`config.mk`:
```
export PLATFORM = asap7
export DESIGN_NAME = imem_loader
export DESIGN_NICKNAME = d
export VERILOG_FILES = /design/src/rtl/imem_loader_pkg.sv /design/src/rtl/loader_timeout.sv /design/src/rtl/imem_loader.sv
export SDC_FILE = /design/constraint.sdc
export NUM_CORES = 1
export LEC_CHECK = 0
export ABC_AREA = 1
export BUFFER_PORTS_ARGS = -buffer_cell BUFx2_ASAP7_75t_R
export CAP_MARGIN = 20
export CORE_MARGIN = 1.2
export CORE_UTILIZATION = 30
export CORNER = BC
export CTS_CLUSTER_SIZE = 16
export DETAILED_ROUTE_END_ITERATION = 16
export PLACE_DENSITY = 0.5
export SETUP_SLACK_MARGIN = 15.0
export SLEW_MARGIN = 20
export SYNTH_ARGS = -nofsm -noshare
export SYNTH_HDL_FRONTEND = slang
export SYNTH_HIERARCHICAL = 1
export SYNTH_MINIMUM_KEEP_SIZE = 0
export SYNTH_SLANG_ARGS = --single-unit
```
`constraint.sdc`:
```
# times in ps, capacitances in fF
create_clock -name i_clk -period 260 [get_ports i_clk]
set_input_delay 13 -clock i_clk [delete_from_list [all_inputs] [get_ports i_clk]]
set_output_delay 13 -clock i_clk [all_outputs]
set_load 10 [all_outputs]
```
`src/rtl/imem_loader_pkg.sv`:
```
// rtl/imem_loader_pkg.sv - shared constants and FSM state type for the instruction-memory loader
// Purpose: frame sync byte, instruction word width and loader FSM encoding.
// Ports: none (package).
package imem_loader_pkg;

  localparam logic [7:0] SYNC_BYTE = 8'hA5;
  localparam int         WORD_W    = 16;

  typedef enum logic [2:0] {
    ST_IDLE    = 3'd0,
    ST_LEN_HI  = 3'd1,
    ST_LEN_LO  = 3'd2,
    ST_DATA_HI = 3'd3,
    ST_DATA_LO = 3'd4,
    ST_CHECK   = 3'd5,
    ST_DONE    = 3'd6,
    ST_ERR     = 3'd7
  } state_t;

endpackage

```
`src/rtl/loader_timeout.sv`:
```
// rtl/loader_timeout.sv - inter-byte idle timer for the loader
// Purpose: counts enabled cycles; expires on the TIMEOUT-th consecutive enabled cycle.
// Ports:
//   i_clk      system clock
//   i_clear    synchronous active-high reset
//   i_restart  zero the count (handshake seen, or loader not inside a frame)
//   i_en       count this cycle
//   o_expire   high during the cycle whose closing edge completes TIMEOUT idle cycles
module loader_timeout #(
  parameter int TIMEOUT = 1000
) (
  input  logic i_clk,
  input  logic i_clear,
  input  logic i_restart,
  input  logic i_en,
  output logic o_expire
);

  localparam int CW = $clog2(TIMEOUT + 1);

  logic [CW-1:0] r_cnt;

  // Expire is flagged one count early so the FSM leaves on exactly the TIMEOUT-th idle edge.
  assign o_expire = i_en && (r_cnt == CW'(TIMEOUT - 1));

  always_ff @(posedge i_clk) begin
    if (i_clear || i_restart) begin
      r_cnt <= '0;
    end else if (i_en && !o_expire) begin
      r_cnt <= r_cnt + CW'(1);
    end
  end

endmodule

```
`src/rtl/imem_loader.sv`:
```
// rtl/imem_loader.sv - framed byte-stream loader writing 16-bit words into instruction memory
// Purpose: parses A5 | LEN_HI | LEN_LO | words (hi,lo) | CSUM, writes each word, releases
//   the MCU only after a frame with a good mod-256 payload checksum.
// Ports:
//   i_clk, i_clear      clock, synchronous active-high reset
//   i_rx_data/valid     incoming byte link; o_rx_ready accepts
//   o_im_we/addr/wdata  instruction-memory write port, one strobe cycle per word
//   o_cpu_run           1 releases the MCU from clear
//   o_done, o_error     outcome of the last frame
module imem_loader
  import imem_loader_pkg::*;
#(
  parameter int ADDR_W  = 16,
  parameter int TIMEOUT = 1000
) (
  input  logic              i_clk,
  input  logic              i_clear,
  input  logic [7:0]        i_rx_data,
  input  logic              i_rx_valid,
  output logic              o_rx_ready,
  output logic              o_im_we,
  output logic [ADDR_W-1:0] o_im_addr,
  output logic [WORD_W-1:0] o_im_wdata,
  output logic              o_cpu_run,
  output logic              o_done,
  output logic              o_error
);

  state_t r_state, w_state_nxt;

  logic              r_rx_ready;
  logic [7:0]        r_len_hi;
  logic [15:0]       r_len;
  logic [ADDR_W:0]   r_ctr;      // one extra bit so a full 2**ADDR_W image can be counted
  logic [7:0]        r_hi;
  logic [7:0]        r_csum;
  logic              r_im_we;
  logic [ADDR_W-1:0] r_im_addr;
  logic [WORD_W-1:0] r_im_wdata;

  logic        w_hs;
  logic [15:0] w_len;
  logic        w_len_too_big;
  logic        w_last;
  logic        w_timer_active;
  logic        w_expire;

  assign w_hs          = i_rx_valid & r_rx_ready;
  assign w_len         = {r_len_hi, i_rx_data};
  assign w_len_too_big = 64'(w_len) > (64'd1 << ADDR_W);
  assign w_last        = (64'(r_ctr) + 64'd1) == 64'(r_len);

  assign w_timer_active = (r_state == ST_LEN_HI) || (r_state == ST_LEN_LO) ||
                          (r_state == ST_DATA_HI) || (r_state == ST_DATA_LO) ||
                          (r_state == ST_CHECK);

  loader_timeout #(
    .TIMEOUT (TIMEOUT)
  ) u_timeout (
    .i_clk     (i_clk),
    .i_clear   (i_clear),
    .i_restart (w_hs || !w_timer_active),
    .i_en      (w_timer_active && !w_hs),
    .o_expire  (w_expire)
  );

  always_ff @(posedge i_clk) begin
    if (i_clear) begin
      r_state <= ST_IDLE;
    end else begin
      r_state <= w_state_nxt;
    end
  end

  always_comb begin
    w_state_nxt = r_state;
    if (w_expire) begin
      w_state_nxt = ST_ERR;
    end else if (w_hs) begin
      case (r_state)
        ST_IDLE:    if (i_rx_data == SYNC_BYTE) w_state_nxt = ST_LEN_HI;
        ST_LEN_HI:  w_state_nxt = ST_LEN_LO;
        ST_LEN_LO: begin
          if (w_len_too_big)    w_state_nxt = ST_ERR;
          else if (w_len == '0) w_state_nxt = ST_CHECK;
          else                  w_state_nxt = ST_DATA_HI;
        end
        ST_DATA_HI: w_state_nxt = ST_DATA_LO;
        ST_DATA_LO: w_state_nxt = w_last ? ST_CHECK : ST_DATA_HI;
        ST_CHECK:   w_state_nxt = (i_rx_data == r_csum) ? ST_DONE : ST_ERR;
        ST_DONE,
        ST_ERR:     if (i_rx_data == SYNC_BYTE) w_state_nxt = ST_LEN_HI;
        default:    w_state_nxt = ST_IDLE;
      endcase
    end
  end

  always_ff @(posedge i_clk) begin
    if (i_clear) begin
      r_rx_ready <= 1'b0;
      r_len_hi   <= '0;
      r_len      <= '0;
      r_ctr      <= '0;
      r_hi       <= '0;
      r_csum     <= '0;
      r_im_we    <= 1'b0;
      r_im_addr  <= '0;
      r_im_wdata <= '0;
    end else begin
      r_rx_ready <= 1'b1;
      r_im_we    <= 1'b0;
      if (w_hs) begin
        case (r_state)
          ST_LEN_HI: r_len_hi <= i_rx_data;
          ST_LEN_LO: begin
            r_len  <= w_len;
            r_ctr  <= '0;
            r_csum <= '0;
          end
          ST_DATA_HI: begin
            r_hi   <= i_rx_data;
            r_csum <= r_csum + i_rx_data;
          end
          ST_DATA_LO: begin
            r_im_we    <= 1'b1;
            r_im_addr  <= r_ctr[ADDR_W-1:0];
            r_im_wdata <= {r_hi, i_rx_data};
            r_ctr      <= r_ctr + 1'b1;
            r_csum     <= r_csum + i_rx_data;
          end
          default: ;
        endcase
      end
    end
  end

  assign o_rx_ready = r_rx_ready;
  assign o_im_we    = r_im_we;
  assign o_im_addr  = r_im_addr;
  assign o_im_wdata = r_im_wdata;
  assign o_done     = (r_state == ST_DONE);
  assign o_cpu_run  = (r_state == ST_DONE);
  assign o_error    = (r_state == ST_ERR);

endmodule
```
==> summary.md, run 1 <==
| Metric | Value |
|---|---|
| Status | finished, violations left |
| Failing checks | negative setup slack |
| Endpoints failing setup | 1 |
| Critical Path, Cell by Cell | INVx1 > NAND2x1 > FAx1 > INVx1 > FAx1 > FAx1 > FAx1 > INVx1 > MAJx2 > AO21x1 > OR2x2 > AO32x1 > AND2x2 |
| Final setup margin | -6.20 ps |
| CP max FO | 2 |
| Post-synthesis cell type count | 34 |
| Detail Route Antenna Nets | 0 |
| DRC | 0 |
| Clock sinks | 104 |
| Critical path endpoint category | flop |
| Slew Limit Headroom | 0.670 |
| Worst path slowest cell | DFFHQNx1 |
| Largest net degree at the start of global routing | 32 |
| Pre-Repair DR Iteration Count | 4 |
| M3 Use GR | 0.111 |
| Vias | 5603 |
| Crit share post-route | 1.02 |
| Max-capacitance violation count | 0 |
| Drt total wl | 1660 um |
| Multi-input gate area | 45.8 um^2 |
| RSZ-0062 raised after global routing | yes |
| Worst setup path startpoint | r_csum[0] |
| Hold/Removal Path Class | input port to flop |
| Seq. cell area | 30.3 um^2 |
| Sequential element share of the synthesized area | 0.359 |
| First-pass GRT wire length | 2620 um |
| Final net count | 789 |
| WS Path Type | flop to flop |
| Starting density of the core | 0.307 |
| Final Skew | 4.08 ps |
| Design Area, Final | 95.0 um^2 |
| Core Region | 275 um^2 |
| Post-Syn Instances | 696 |
| Worst skew pair latency | 51 ps |
| Gr ovfl total | 0 |
| M4 usage in global routing | 0.0112 |
| Mapped Nets | 712 |
| Worst vdd ir | 4.28 mV |
| Data required time of the critical path | 310 ps |
| FILL cells | 1397 |
| Die Height | 19.2 um |
| DIE AREA | 368 um^2 |
| Mapped Area | 84.5 um^2 |
| R2R Setup Slk | -6 ps |
| Final Critical Period | 266 ps |
| Worst stage delay on the critical path | 41 ps |
| Syn Area/Cell | 0.121 um^2 |
| Busiest grt layer | M2 |
| Starting DRT DRC Count | 99 |
| Ys async rst share | 0 |
| Cell Area, Placed | 91.5 um^2 |
| Total CTS buffers | 9 |
| GRT Total Usage | 0.0559 |
| F_max | 3760 MHz |
| Die Span X | 19.2 um |
| Yosys reg bits | 104 |
| Clock buffer depth | 2 |
| Leak Pwr | 0.0641 uW |
| Synthesis-to-layout area growth | 12.5% |
| CTS H-tree depth | 3 |
| Via-to-Cell Ratio | 6.23 |
| R2R depth | 13 |
| Avg WL per Cell | 1.84 um |
| Worst path arrival time | 316 ps |
| CTS Root Buffer Type | BUFx4 |
| M2 usage | 0.135 |
| Pins Over Slew Limit | 0 |
| GP Congestion | 0.542 |
| CTS clk-pin slew, worst paths | 23 ps |
| Pwr/cell area | 10500 nW/um^2 |
| Fraction of layout cells with a size suffix above 1 | 0.341 |
| R2R Path Start | r_csum[0] |
| I/O pins | 48 |
| HPWL after detailed placement | 1210 um |
| Syn. warnings | 33 |
| Endpoints failing hold | 0 |
| Setup crit end | r_csum[7] |
| Most used DFF post-synth | DFFHQNx1 |
| RR Endpoint | r_csum[7] |
| Worst slew pin tran | 106 ps |
| N_diodes | 0 |
| Vias in the first global route | 5236 |
| Row cnt | 61 |
| Most used cell, CP | FAx1 |
| Port Buffer Count | 47 |
| CTS tree | built |
| Worst Setup Start Kind | flop |
| Fin Hold WS | 1.29 ps |
worst min-delay path by stage:
stage              startpoint              to  slack [ps]  depth (start not counted)
2_1_floorplan    i_rx_data[0]   o_im_wdata[0]          19                          1
3_3_place_gp   o_im_wdata[14]  o_im_wdata[14]          36                          1
3_5_place_dp   o_im_wdata[15]  o_im_wdata[15]          36                          1
4_1_cts          i_rx_data[3]         r_hi[3]         0.1                          3
5_1_grt          i_rx_data[3]         r_hi[3]         0.2                          3
6_report         i_rx_data[6]        r_len[6]           1                          3
timing repair:
action,in CTS,in global routing
hold buffers,16,0
endpoints found under the setup margin,5,5
gates cloned,1,0
setup buffers,2,2
pin swaps,2,2
hold endpoints to repair,24,0
resized for setup,2,2
metal layers:
layer | wire length (um) | share of wire | vias to the layer above
M6 | 1 | 0.00060 | 0
M5 | 45 | 0.027 | 2
M3 | 784 | 0.47 | 125
M2 | 771 | 0.47 | 3075
M4 | 51 | 0.031 | 42
M7 | 0 | 0 | -
M1 | - | - | 2359
synth_stat cells (all sizes together) (5+ instances only):
cell | number | area, um^2
INV | 136 | 5.99
DFFHQN | 104 | 30.3
NOR2 | 73 | 6.74
OA21 | 68 | 6.94
NAND2 | 64 | 5.89
AOI21 | 37 | 4.32
BUF | 32 | 2.71
AND2 | 27 | 2.48
AO21 | 26 | 2.27
OAI21 | 22 | 2.57
OA211 | 18 | 2.10
NAND3 | 12 | 1.92
XOR2 | 12 | 1.95
AO22 | 11 | 1.44
AO32 | 11 | 1.28
AND3 | 9 | 0.787
NOR3 | 6 | 0.962
XNOR2 | 6 | 0.962
FA | 5 | 1.02
sequential cells by signal (all words and copies together), names as in the netlist:
signal,flops
r_ctr,17
o_im_addr,16
o_rx_ready,1
r_state,3
u_timeout/r_cnt,10
o_im_we,1
r_len,16
r_hi,8
r_csum,8
r_len_hi,8
o_im_wdata,16
cells by family (layout without fill, tap and decap cells):
family	after synthesis	count (layout)	synth area share
AOI/OAI and AO/OA	194	194	0.250
xor gates and xnor gates	18	18	0.0345
adders and majority gates	6	6	0.0136
buffers and inverters	168	248	0.103
DFF	104	104	0.359
and+or+nand+nor	206	207	0.240
layout make-up:
| class | count | area share |
|---|---|---|
| multi-input cells | 425 | 0.482 |
| flip-flops and latches | 104 | 0.319 |
| repair buffers | 97 | 0.0809 |
| inverters | 136 | 0.0632 |
| well taps | 122 | 0.0374 |
| clock buffers | 11 | 0.0134 |
| clock inverters | 4 | 0.00353 |
where the power goes:
part / switching [uW] / total, uW / leakage (uW) / internal (uW)
Combinational: 35.3 / 57.7 / 0.0457 / 22.4
Clock: 212 / 341 / 0.00124 / 129
Sequential: 0.863 / 601 / 0.0172 / 600
Total: 248 / 999 / 0.0641 / 751
worst max-delay path, delay by kind of cell (launching register included):
kind / cells / cell delay (ps)
adder cells (fa/ha/maj): 5 / 105
flip-flops: 1 / 41
AO/OA/AOI/OAI: 2 / 38
buffers and inverters: 3 / 40
AND/OR/NAND/NOR: 3 / 41
placed cells by master (no fill, tap or decap), types with 2 or more instances in the layout:
cell and n:
INVx1 132, DFFHQNx1 104, OA21x2 68, NOR2x1 66, BUFx2 63, NAND2x1 58, AOI21x1 37, BUFx3 32
AO21x1 26, AND2x2 25, OAI21x1 22, OA211x2 18, NAND3x1 11, AO32x1 11, AO22x1 11, XOR2x2 10
AND3x1 9, BUFx4 9, NOR2x2 8, XNOR2x2 6, NOR3x1 6, NAND2x2 6, FAx1 5, INVx2 4
OR4x1 4, AND4x1 4, OR2x2 4, INVx3 3, OR5x1 2, XOR2x1 2, BUFx6f 2, AND2x4 2
per-stage QoR:
stage               worst slack, ps  power [uW]   util  TNS (ps)  cells
floorplan                     -1.25         664      -     -1.25    696
detailed placement            -6.55         679  0.333     -6.83    863
global placement              -5.48         679  0.333     -5.48    863
finish                        -6.20         999  0.346     -6.20    899
global route                  -18.0        1030  0.346     -28.4    899
CTS                           -5.70        1010  0.345     -5.70    897
No activity file was read; power rests on OpenSTA's default activity.
==> run 2: changes to the inputs <==
Settings changed: BUFFER_PORTS_ARGS -buffer_cell BUFx2_ASAP7_75t_R to unset, DONT_BUFFER_PORTS set to 1, PLACE_DENSITY 0.5 to 0.49, REMOVE_ABC_BUFFERS set to 1.
==> summary.md, run 2 (synthesis results as in run 1) <==
| Metric | Value |
|---|---|
| Setup tns final | -5.75 ps (+0.452 ps) |
| Pre-Repair DR Iteration Count | 3 (-1) |
| Detail Route Antenna Nets | 0 (unchanged) |
| Most frequent cells in the layout | INVx1 (131), DFFHQNx1 (104), BUFx2 (80) |
| FILL cells | 1310 (-6.2%) |
| Largest register FFs | 17 (unchanged) |
| Clock power share | 0.361 (+0.020) |
| Worst stage delay on the critical path | 42 ps (about the same) |
| Die Height | 19.2 um (unchanged) |
| Gr ovfl total | 0 (unchanged) |
| CTS clk-pin slew, worst paths | 27 ps (+4 ps) |
| Design Power | 1040 uW (+3.7%) |
| Critical path endpoint category | flop |
| CTS Root Buffer Type | BUFx4 |
| Commonest non-fill, non-tap cell in the layout | INVx1 |
| WS Path Type | flop to flop |
| Final setup margin | -4.56 ps (+1.64 ps) |
| Vias in the first global route | 5681 (+8.5%) |
| Avg WL per Cell | 1.95 um (+6.1%) |
| Hold/Removal Path Class | input port to flop |
| Pwr/cell area | 10700 nW/um^2 (+1.7%) |
| Pre-CTS WS | -10.2 ps (-3.65 ps) |
| Drt total wl | 1790 um (+7.9%) |
| RSZ-0062 raised after global routing | yes |
| Worst Setup Start Kind | flop |
| Final net count | 803 (+1.8%) |
| Endpoints failing setup | 2 (+1) |
| Sw Pwr | 277 uW (+11%) |
| Largest net degree at the start of global routing | 39 (+22%) |
| Via-to-Cell Ratio | 6.44 (+3.3%) |
| Critical Path, Cell by Cell | INVx1 > NAND2x1 > FAx1 > INVx1 > FAx1 > FAx1 > FAx1 > INVx1 > MAJx2 > AO21x1 > OR2x2 > AO32x1 > AND2x2 |
| Seq. cell area | 30.3 um^2 (unchanged) |
| Final Skew | 4.57 ps (+0.491 ps) |
| First-pass GRT wire length | 2860 um (+9.0%) |
| Combinational power share | 0.059 (about the same) |
| Worst path arrival time | 320 ps (+4 ps) |
| Final Critical Period | 265 ps (-1.64 ps) |
| Data required time of the critical path | 316 ps (+6 ps) |
| CP max FO | 2 (unchanged) |
| M2 usage | 0.140 (+0.00484) |
| Vias | 5887 (+5.1%) |
| M4 usage in global routing | 0.0188 (+0.00753) |
| CTS tree | built |
| Endpoints failing hold | 0 (unchanged) |
| Total CTS buffers | 9 (unchanged) |
| GP Congestion | 0.553 (+1.9%) |
| Status | finished, violations left |
| Worst vdd ir | 4.53 mV (+5.9%) |
| Row cnt | 61 (unchanged) |
| I/O pins | 48 (unchanged) |
| N_diodes | 0 (unchanged) |
| Starting density of the core | 0.307 (unchanged) |
| Multi-input gate area | 45.8 um^2 (unchanged) |
| Port Buffer Count | 0 (-100%) |
| Worst slew pin tran | 135 ps (+29.1 ps) |
| Clock sinks | 104 (unchanged) |
| Starting DRT DRC Count | 80 (-19%) |
| Fraction of layout cells with a size suffix above 1 | 0.355 (+0.0137) |
| Clock buffer depth | 2 (unchanged) |
| M3 Use GR | 0.126 (+0.0149) |
| Pins Over Slew Limit | 0 (unchanged) |
| CTS H-tree depth | 3 (unchanged) |
| Worst path slowest cell | DFFHQNx1 |
| F_max | 3780 MHz (+0.62%) |
| GRT Total Usage | 0.0606 (+0.00468) |
| Internal power | 760 uW (+1.2%) |
| Failing checks | negative setup slack |
| DRC | 0 (unchanged) |
| Most used cell, CP | FAx1 |
| DIE AREA | 368 um^2 (unchanged) |
| Sw Share | 0.267 (+0.0185) |
| Die Span X | 19.2 um (unchanged) |
| Busiest grt layer | M2 |
| Slew Limit Headroom | 0.579 (-0.0909) |
| R2R Setup Slk | -5 ps (+2 ps) |
| Crit share post-route | 1.02 (-0.00631) |
| Worst skew pair latency | 52 ps (about the same) |
| Synthesis-to-layout area growth | 14.8% |
| HPWL after detailed placement | 1190 um (-1.4%) |
| Largest Register | r_ctr |
| Max-capacitance violation count | 0 (unchanged) |
| Seq pwr share | 0.580 (-0.021) |
| Core Region | 275 um^2 (unchanged) |
| Leak Pwr | 0.0647 uW (+0.96%) |
==> run 2: cell types whose count changed in the layout (fill, tap and decap cells not counted), sizes merged <==
cell / before / now
CKINVDC: 0 / 4
INV: 140 / 138
BUF: 108 / 121
==> run 2: worst paths after layout <==
kind / from / to / cells past startpoint
setup / recovery: r_csum[0] / r_csum[7] / 13
hold / removal: i_clear / r_state[1] / 5
setup reg to reg: r_csum[0] / r_csum[7] / 13
hold reg to reg: u_timeout/r_cnt[3] / u_timeout/r_cnt[3] / 1
==> run 2: per-stage QoR <==
step / instances / hold slack, ps / utilization / area, um^2
2_1_floorplan: 664 / 7.73 / - / 81.8
3_3_place_gp: 810 / 11.1 / 0.318 / 87.4
3_5_place_dp: 810 / 12.8 / 0.318 / 87.4
4_1_cts: 908 / 0.0880 / 0.350 / 96.1
5_1_grt: 914 / 0.253 / 0.353 / 96.9
6_report: 914 / 1.48 / 0.353 / 96.9
==> run 2: worst max-delay path, delay by kind of cell, from the launching register on <==
kind / cells / cell delay [ps]
buf+inv: 3 / 40
simple gates: 3 / 42
compound gates: 2 / 38
flops: 1 / 42
fa+ha+maj: 5 / 106
==> run 2: area by class of cell <==
type / count / share of cell area
Clock buffer: 10 / 0.0119
Clock inverter: 6 / 0.0156
Inverter: 136 / 0.0621
Multi-Input combinational cell: 425 / 0.473
Sequential cell: 104 / 0.313
Tap cell: 122 / 0.0367
Timing Repair Buffer: 111 / 0.0881
==> run 2: routing by layer <==
layer,part of all wire,wire length (um)
M2,0.43,761
M3,0.49,869
M4,0.073,131
M5,0.013,23
M6,0,0
M7,0,0
==> run 2: timing repair <==
item                                   4_1_cts  5_1_grt
setup buffers                                2        5
hold buffers                                79        1
gates resized for setup                      0        5
cloned                                       1        0
pin swaps                                    3        5
endpoints found under the hold margin       69        1
setup endpoints to repair                    5       18
==> run 2: power by group through the flow <==
stage          clock network (uW)  logic [uW]  registers (uW)
2_1_floorplan                   0        31.9             626
3_3_place_gp                    0        38.1             626
3_5_place_dp                    0        38.1             626
4_1_cts                       381        61.2             601
5_1_grt                       399        64.8             602
6_report                      374        61.4             601
==> run 3: changes to the inputs <==
Settings changed: SYNTH_HIERARCHICAL 1 to unset, SYNTH_MINIMUM_KEEP_SIZE 0 to unset.
==> summary.md, run 3 <==
| Metric | Value |
|---|---|
| Yosys reg bits | 104 (unchanged) |
| Total CTS buffers | 9 (unchanged) |
| Gr ovfl total | 0 (unchanged) |
| Sw Share | 0.229 (-0.0375) |
| RR Endpoint | r_csum[7] |
| Count leader, synth | INVx1 |
| CTS H-tree depth | 3 (unchanged) |
| R2R depth | 12 (-1) |
| Most used DFF post-synth | DFFHQNx1 |
| Mapped Area | 82.0 um^2 (-3.0%) |
| Vias in the first global route | 5290 (-6.9%) |
| Worst path slowest cell | DFFHQNx1 |
| HPWL after detailed placement | 1200 um (+0.54%) |
| Internal power | 835 uW (+9.9%) |
| Clock sinks | 104 (unchanged) |
| GRT Total Usage | 0.0590 (-0.00157) |
| M2 WL | 762 um (+0.13%) |
| Starting DRT DRC Count | 138 (+73%) |
| Critical Path, Cell by Cell | OR2x2 > FAx1 > INVx1 > FAx1 > FAx1 > FAx1 > INVx1 > AO21x1 > AO21x1 > AOI21x1 > OA211x2 > OA21x2 |
| Post-synthesis cell type count | 31 (-8.8%) |
| Worst skew pair latency | 52 ps (about the same) |
| Pre-Repair DR Iteration Count | 3 (unchanged) |
| Fraction of layout cells with a size suffix above 1 | 0.372 (+0.0169) |
| Hold/Removal Path Class | input port to flop |
| Most frequent cells in the layout | INVx1 (117), DFFHQNx1 (101), BUFx2 (78) |
| Sequential element share of the synthesized area | 0.370 (+0.0110) |
| Post-synthesis compound-gate area fraction | 0.254 (+0.00373) |
| Data required time of the critical path | 305 ps (-11 ps) |
| Final net count | 759 (-5.5%) |
| Top sig layer | M5 |
| Worst slew pin tran | 113 ps (-22.1 ps) |
| Status | finished, final reports clean |
| Slew Limit Headroom | 0.648 (+0.0689) |
| CP max FO | 2 (unchanged) |
| Commonest non-fill, non-tap cell in the layout | INVx1 |
| Syn Area/Cell | 0.123 um^2 (+1.7%) |
| Combinational family with the most area after synthesis | compound AO/OA/AOI/OAI gates |
| Top cells by area, synth | DFFHQNx1 (37%), OA21x2 (7.8%), INVx1 (6.2%) |
| Design Power | 1080 uW (+4.5%) |
| WS Path Type | flop to flop |
| Critical path endpoint category | flop |
| DIE AREA | 358 um^2 (-2.6%) |
| Cell Area, Placed | 84.6 um^2 (-3.3%) |
| Worst vdd ir | 5.42 mV (+20%) |
| Combinational power share | 0.060 (about the same) |
| CTS Root Buffer Type | BUFx4 |
| CTS clk-pin slew, worst paths | 24 ps (-3 ps) |
| M4 Wirelength | 98 um (-25%) |
| Worst Setup Start Kind | flop |
| Synth top area share | 0.370 (+0.0110) |
| Largest net degree at the start of global routing | 49 (+26%) |
| Drt total wl | 1740 um (-2.5%) |
| Detail Route Antenna Nets | 0 (unchanged) |
| Clock power share | 0.384 (+0.023) |
| FILL cells | 1305 (-0.38%) |
| Core Region | 267 um^2 (-2.9%) |
| Worst setup path startpoint | r_csum[0] |
| DRC | 0 (unchanged) |
| Simple-gate share of the synthesized area | 0.215 (-0.0247) |
| R2R Path Start | r_csum[0] |
| Largest Register | r_ctr |
| Starting density of the core | 0.307 (about the same) |
| First-pass GRT wire length | 2730 um (-4.3%) |
| Sw Pwr | 249 uW (-10%) |
| Setup crit end | r_csum[7] |
| RSZ-0062 raised after global routing | yes |
| Die Height | 18.9 um (-1.3%) |
| Synthesis-to-layout area growth | 13.8% |
| Row cnt | 60 (-1.6%) |
| Endpoints failing hold | 0 (unchanged) |
| Avg WL per Cell | 2.00 um (+2.6%) |
| Port Buffer Count | 0 (unchanged) |
| Most used cell, CP | FAx1 |
| Synth top cells by count | INVx1 (117), DFFHQNx1 (104), OA21x2 (63) |
| Design Area, Final | 93.3 um^2 (-3.8%) |
| Clock buffer depth | 2 (unchanged) |
| Final Critical Period | 252 ps (-12.3 ps) |
| Die Span X | 18.9 um (-1.3%) |
| Vias | 5722 (-2.8%) |
| Max-capacitance violation count | 0 (unchanged) |
| Worst path arrival time | 297 ps (-23 ps) |
| Pins Over Slew Limit | 0 (unchanged) |
| Ys async rst share | 0 (unchanged) |
| Post-Syn Instances | 664 (-4.6%) |
| R2R Setup Slk | 8 ps (+12 ps) |
| GP Congestion | 0.535 (-3.2%) |
| Via-to-Cell Ratio | 6.59 (+2.3%) |
| Worst stage delay on the critical path | 40 ps (-2 ps) |
| Endpoints failing setup | 0 (-2) |
| CTS tree | built |
| Final Skew | 4.46 ps (-0.110 ps) |
| Crit share post-route | 0.970 (-0.0471) |
| M3 WL post-DR | 845 um (-2.8%) |
| Leak Pwr | 0.0628 uW (-3.0%) |
| Seq pwr share | 0.556 (-0.024) |
| I/O pins | 48 (unchanged) |
| Pwr/cell area | 11600 nW/um^2 (+8.7%) |
| Largest register FFs | 17 (unchanged) |
| Syn. warnings | 1 (-97%) |
| N_diodes | 0 (unchanged) |
| F_max | 3960 MHz (+4.9%) |
| XOR/XNOR Fraction of Synth Area | 0.0552 (+0.0206) |
| Cell taking the most area after synthesis | DFFHQNx1 |
| Adder-cell share of the synthesized area | 0.0125 (-0.00118) |
run 3: changes by cell type in the layout (fill, tap and decap cells not counted), moves of 11 or more:
cell     delta
INVx1      -14
OA211x2    +11
XOR2x2     +13
NOR2x1     -12
AO21x1     +13
run 3: metrics by stage:
stage / cells / setup WS, ps / hold WS, ps / utilization / setup TNS [ps]
after floorplan: 632 / -30.6 / 7.73 / - / -808
after global placement: 769 / 1.40 / 10.8 / 0.317 / 0
after detailed placement: 769 / 1.25 / 11.9 / 0.317 / 0
after CTS: 862 / 5.76 / 1.10 / 0.346 / 0
after global routing: 868 / -6.92 / 0.678 / 0.350 / -9.37
final: 868 / 7.70 / 2.81 / 0.350 / 0
run 3: cell families after synthesis:
group           count (synthesis)
flops                         104
buf+inv                       152
xor+xnor                       28
compound gates                195
fa+ha+maj                       5
simple gates                  180
run 3: power groups by stage:
stage	Sequential, uW	Clock (uW)	Combinational [uW]
6_report	602	416	65.1
3_3_place_gp	627	0	42.6
3_5_place_dp	627	0	42.7
2_1_floorplan	627	0	35.1
5_1_grt	602	438	68.5
4_1_cts	602	424	65.5
run 3: how the worst min path moves through the flow:
stage                 startpoint  slack [ps]  depth (start not counted)            end
floorplan                i_clear           8                          1       r_ctr[0]
finish              i_rx_data[7]           3                          4  o_im_wdata[7]
global route        i_rx_data[5]         0.7                          4  o_im_wdata[5]
CTS                 i_rx_data[7]           1                          4  o_im_wdata[7]
detailed placement       i_clear          12                          1     r_state[0]
global placement         i_clear          11                          1     r_state[0]
run 3: repair_timing:
| action | in CTS | in global routing |
|---|---|---|
| setup buffers | 0 | 6 |
| gates resized for setup | 0 | 7 |
| endpoints found under the setup margin | 3 | 6 |
| endpoints found under the hold margin | 54 | 0 |
| hold buffers | 77 | 0 |
| pin swaps | 2 | 3 |
run 3: layout make-up:
class                           count  area [um^2]  share of cell area
Multi-Input combinational cell    408         44.2               0.474
Clock buffer                       14         2.01              0.0216
Timing Repair Buffer              100         7.68              0.0824
Clock inverter                      2        0.175             0.00188
Sequential cell                   104         30.4               0.326
Inverter                          120         5.29              0.0568
Tap cell                          120         3.50              0.0375
run 3: worst max-delay path: cells and delay by family, from the launching register on:
kind / cells / cell delay (ps)
buf+inv: 2 / 27
flops: 1 / 40
simple gates: 1 / 20
fa+ha+maj: 4 / 81
compound gates: 5 / 79
run 3: metal layers:
metal | track usage | vias up
M1 | - | 2298
M2 | 0.141 | 3180
M3 | 0.117 | 204
M4 | 0.0174 | 40
M5 | 0.0119 | 0
M6 | 0 | 0
M7 | 0 | -
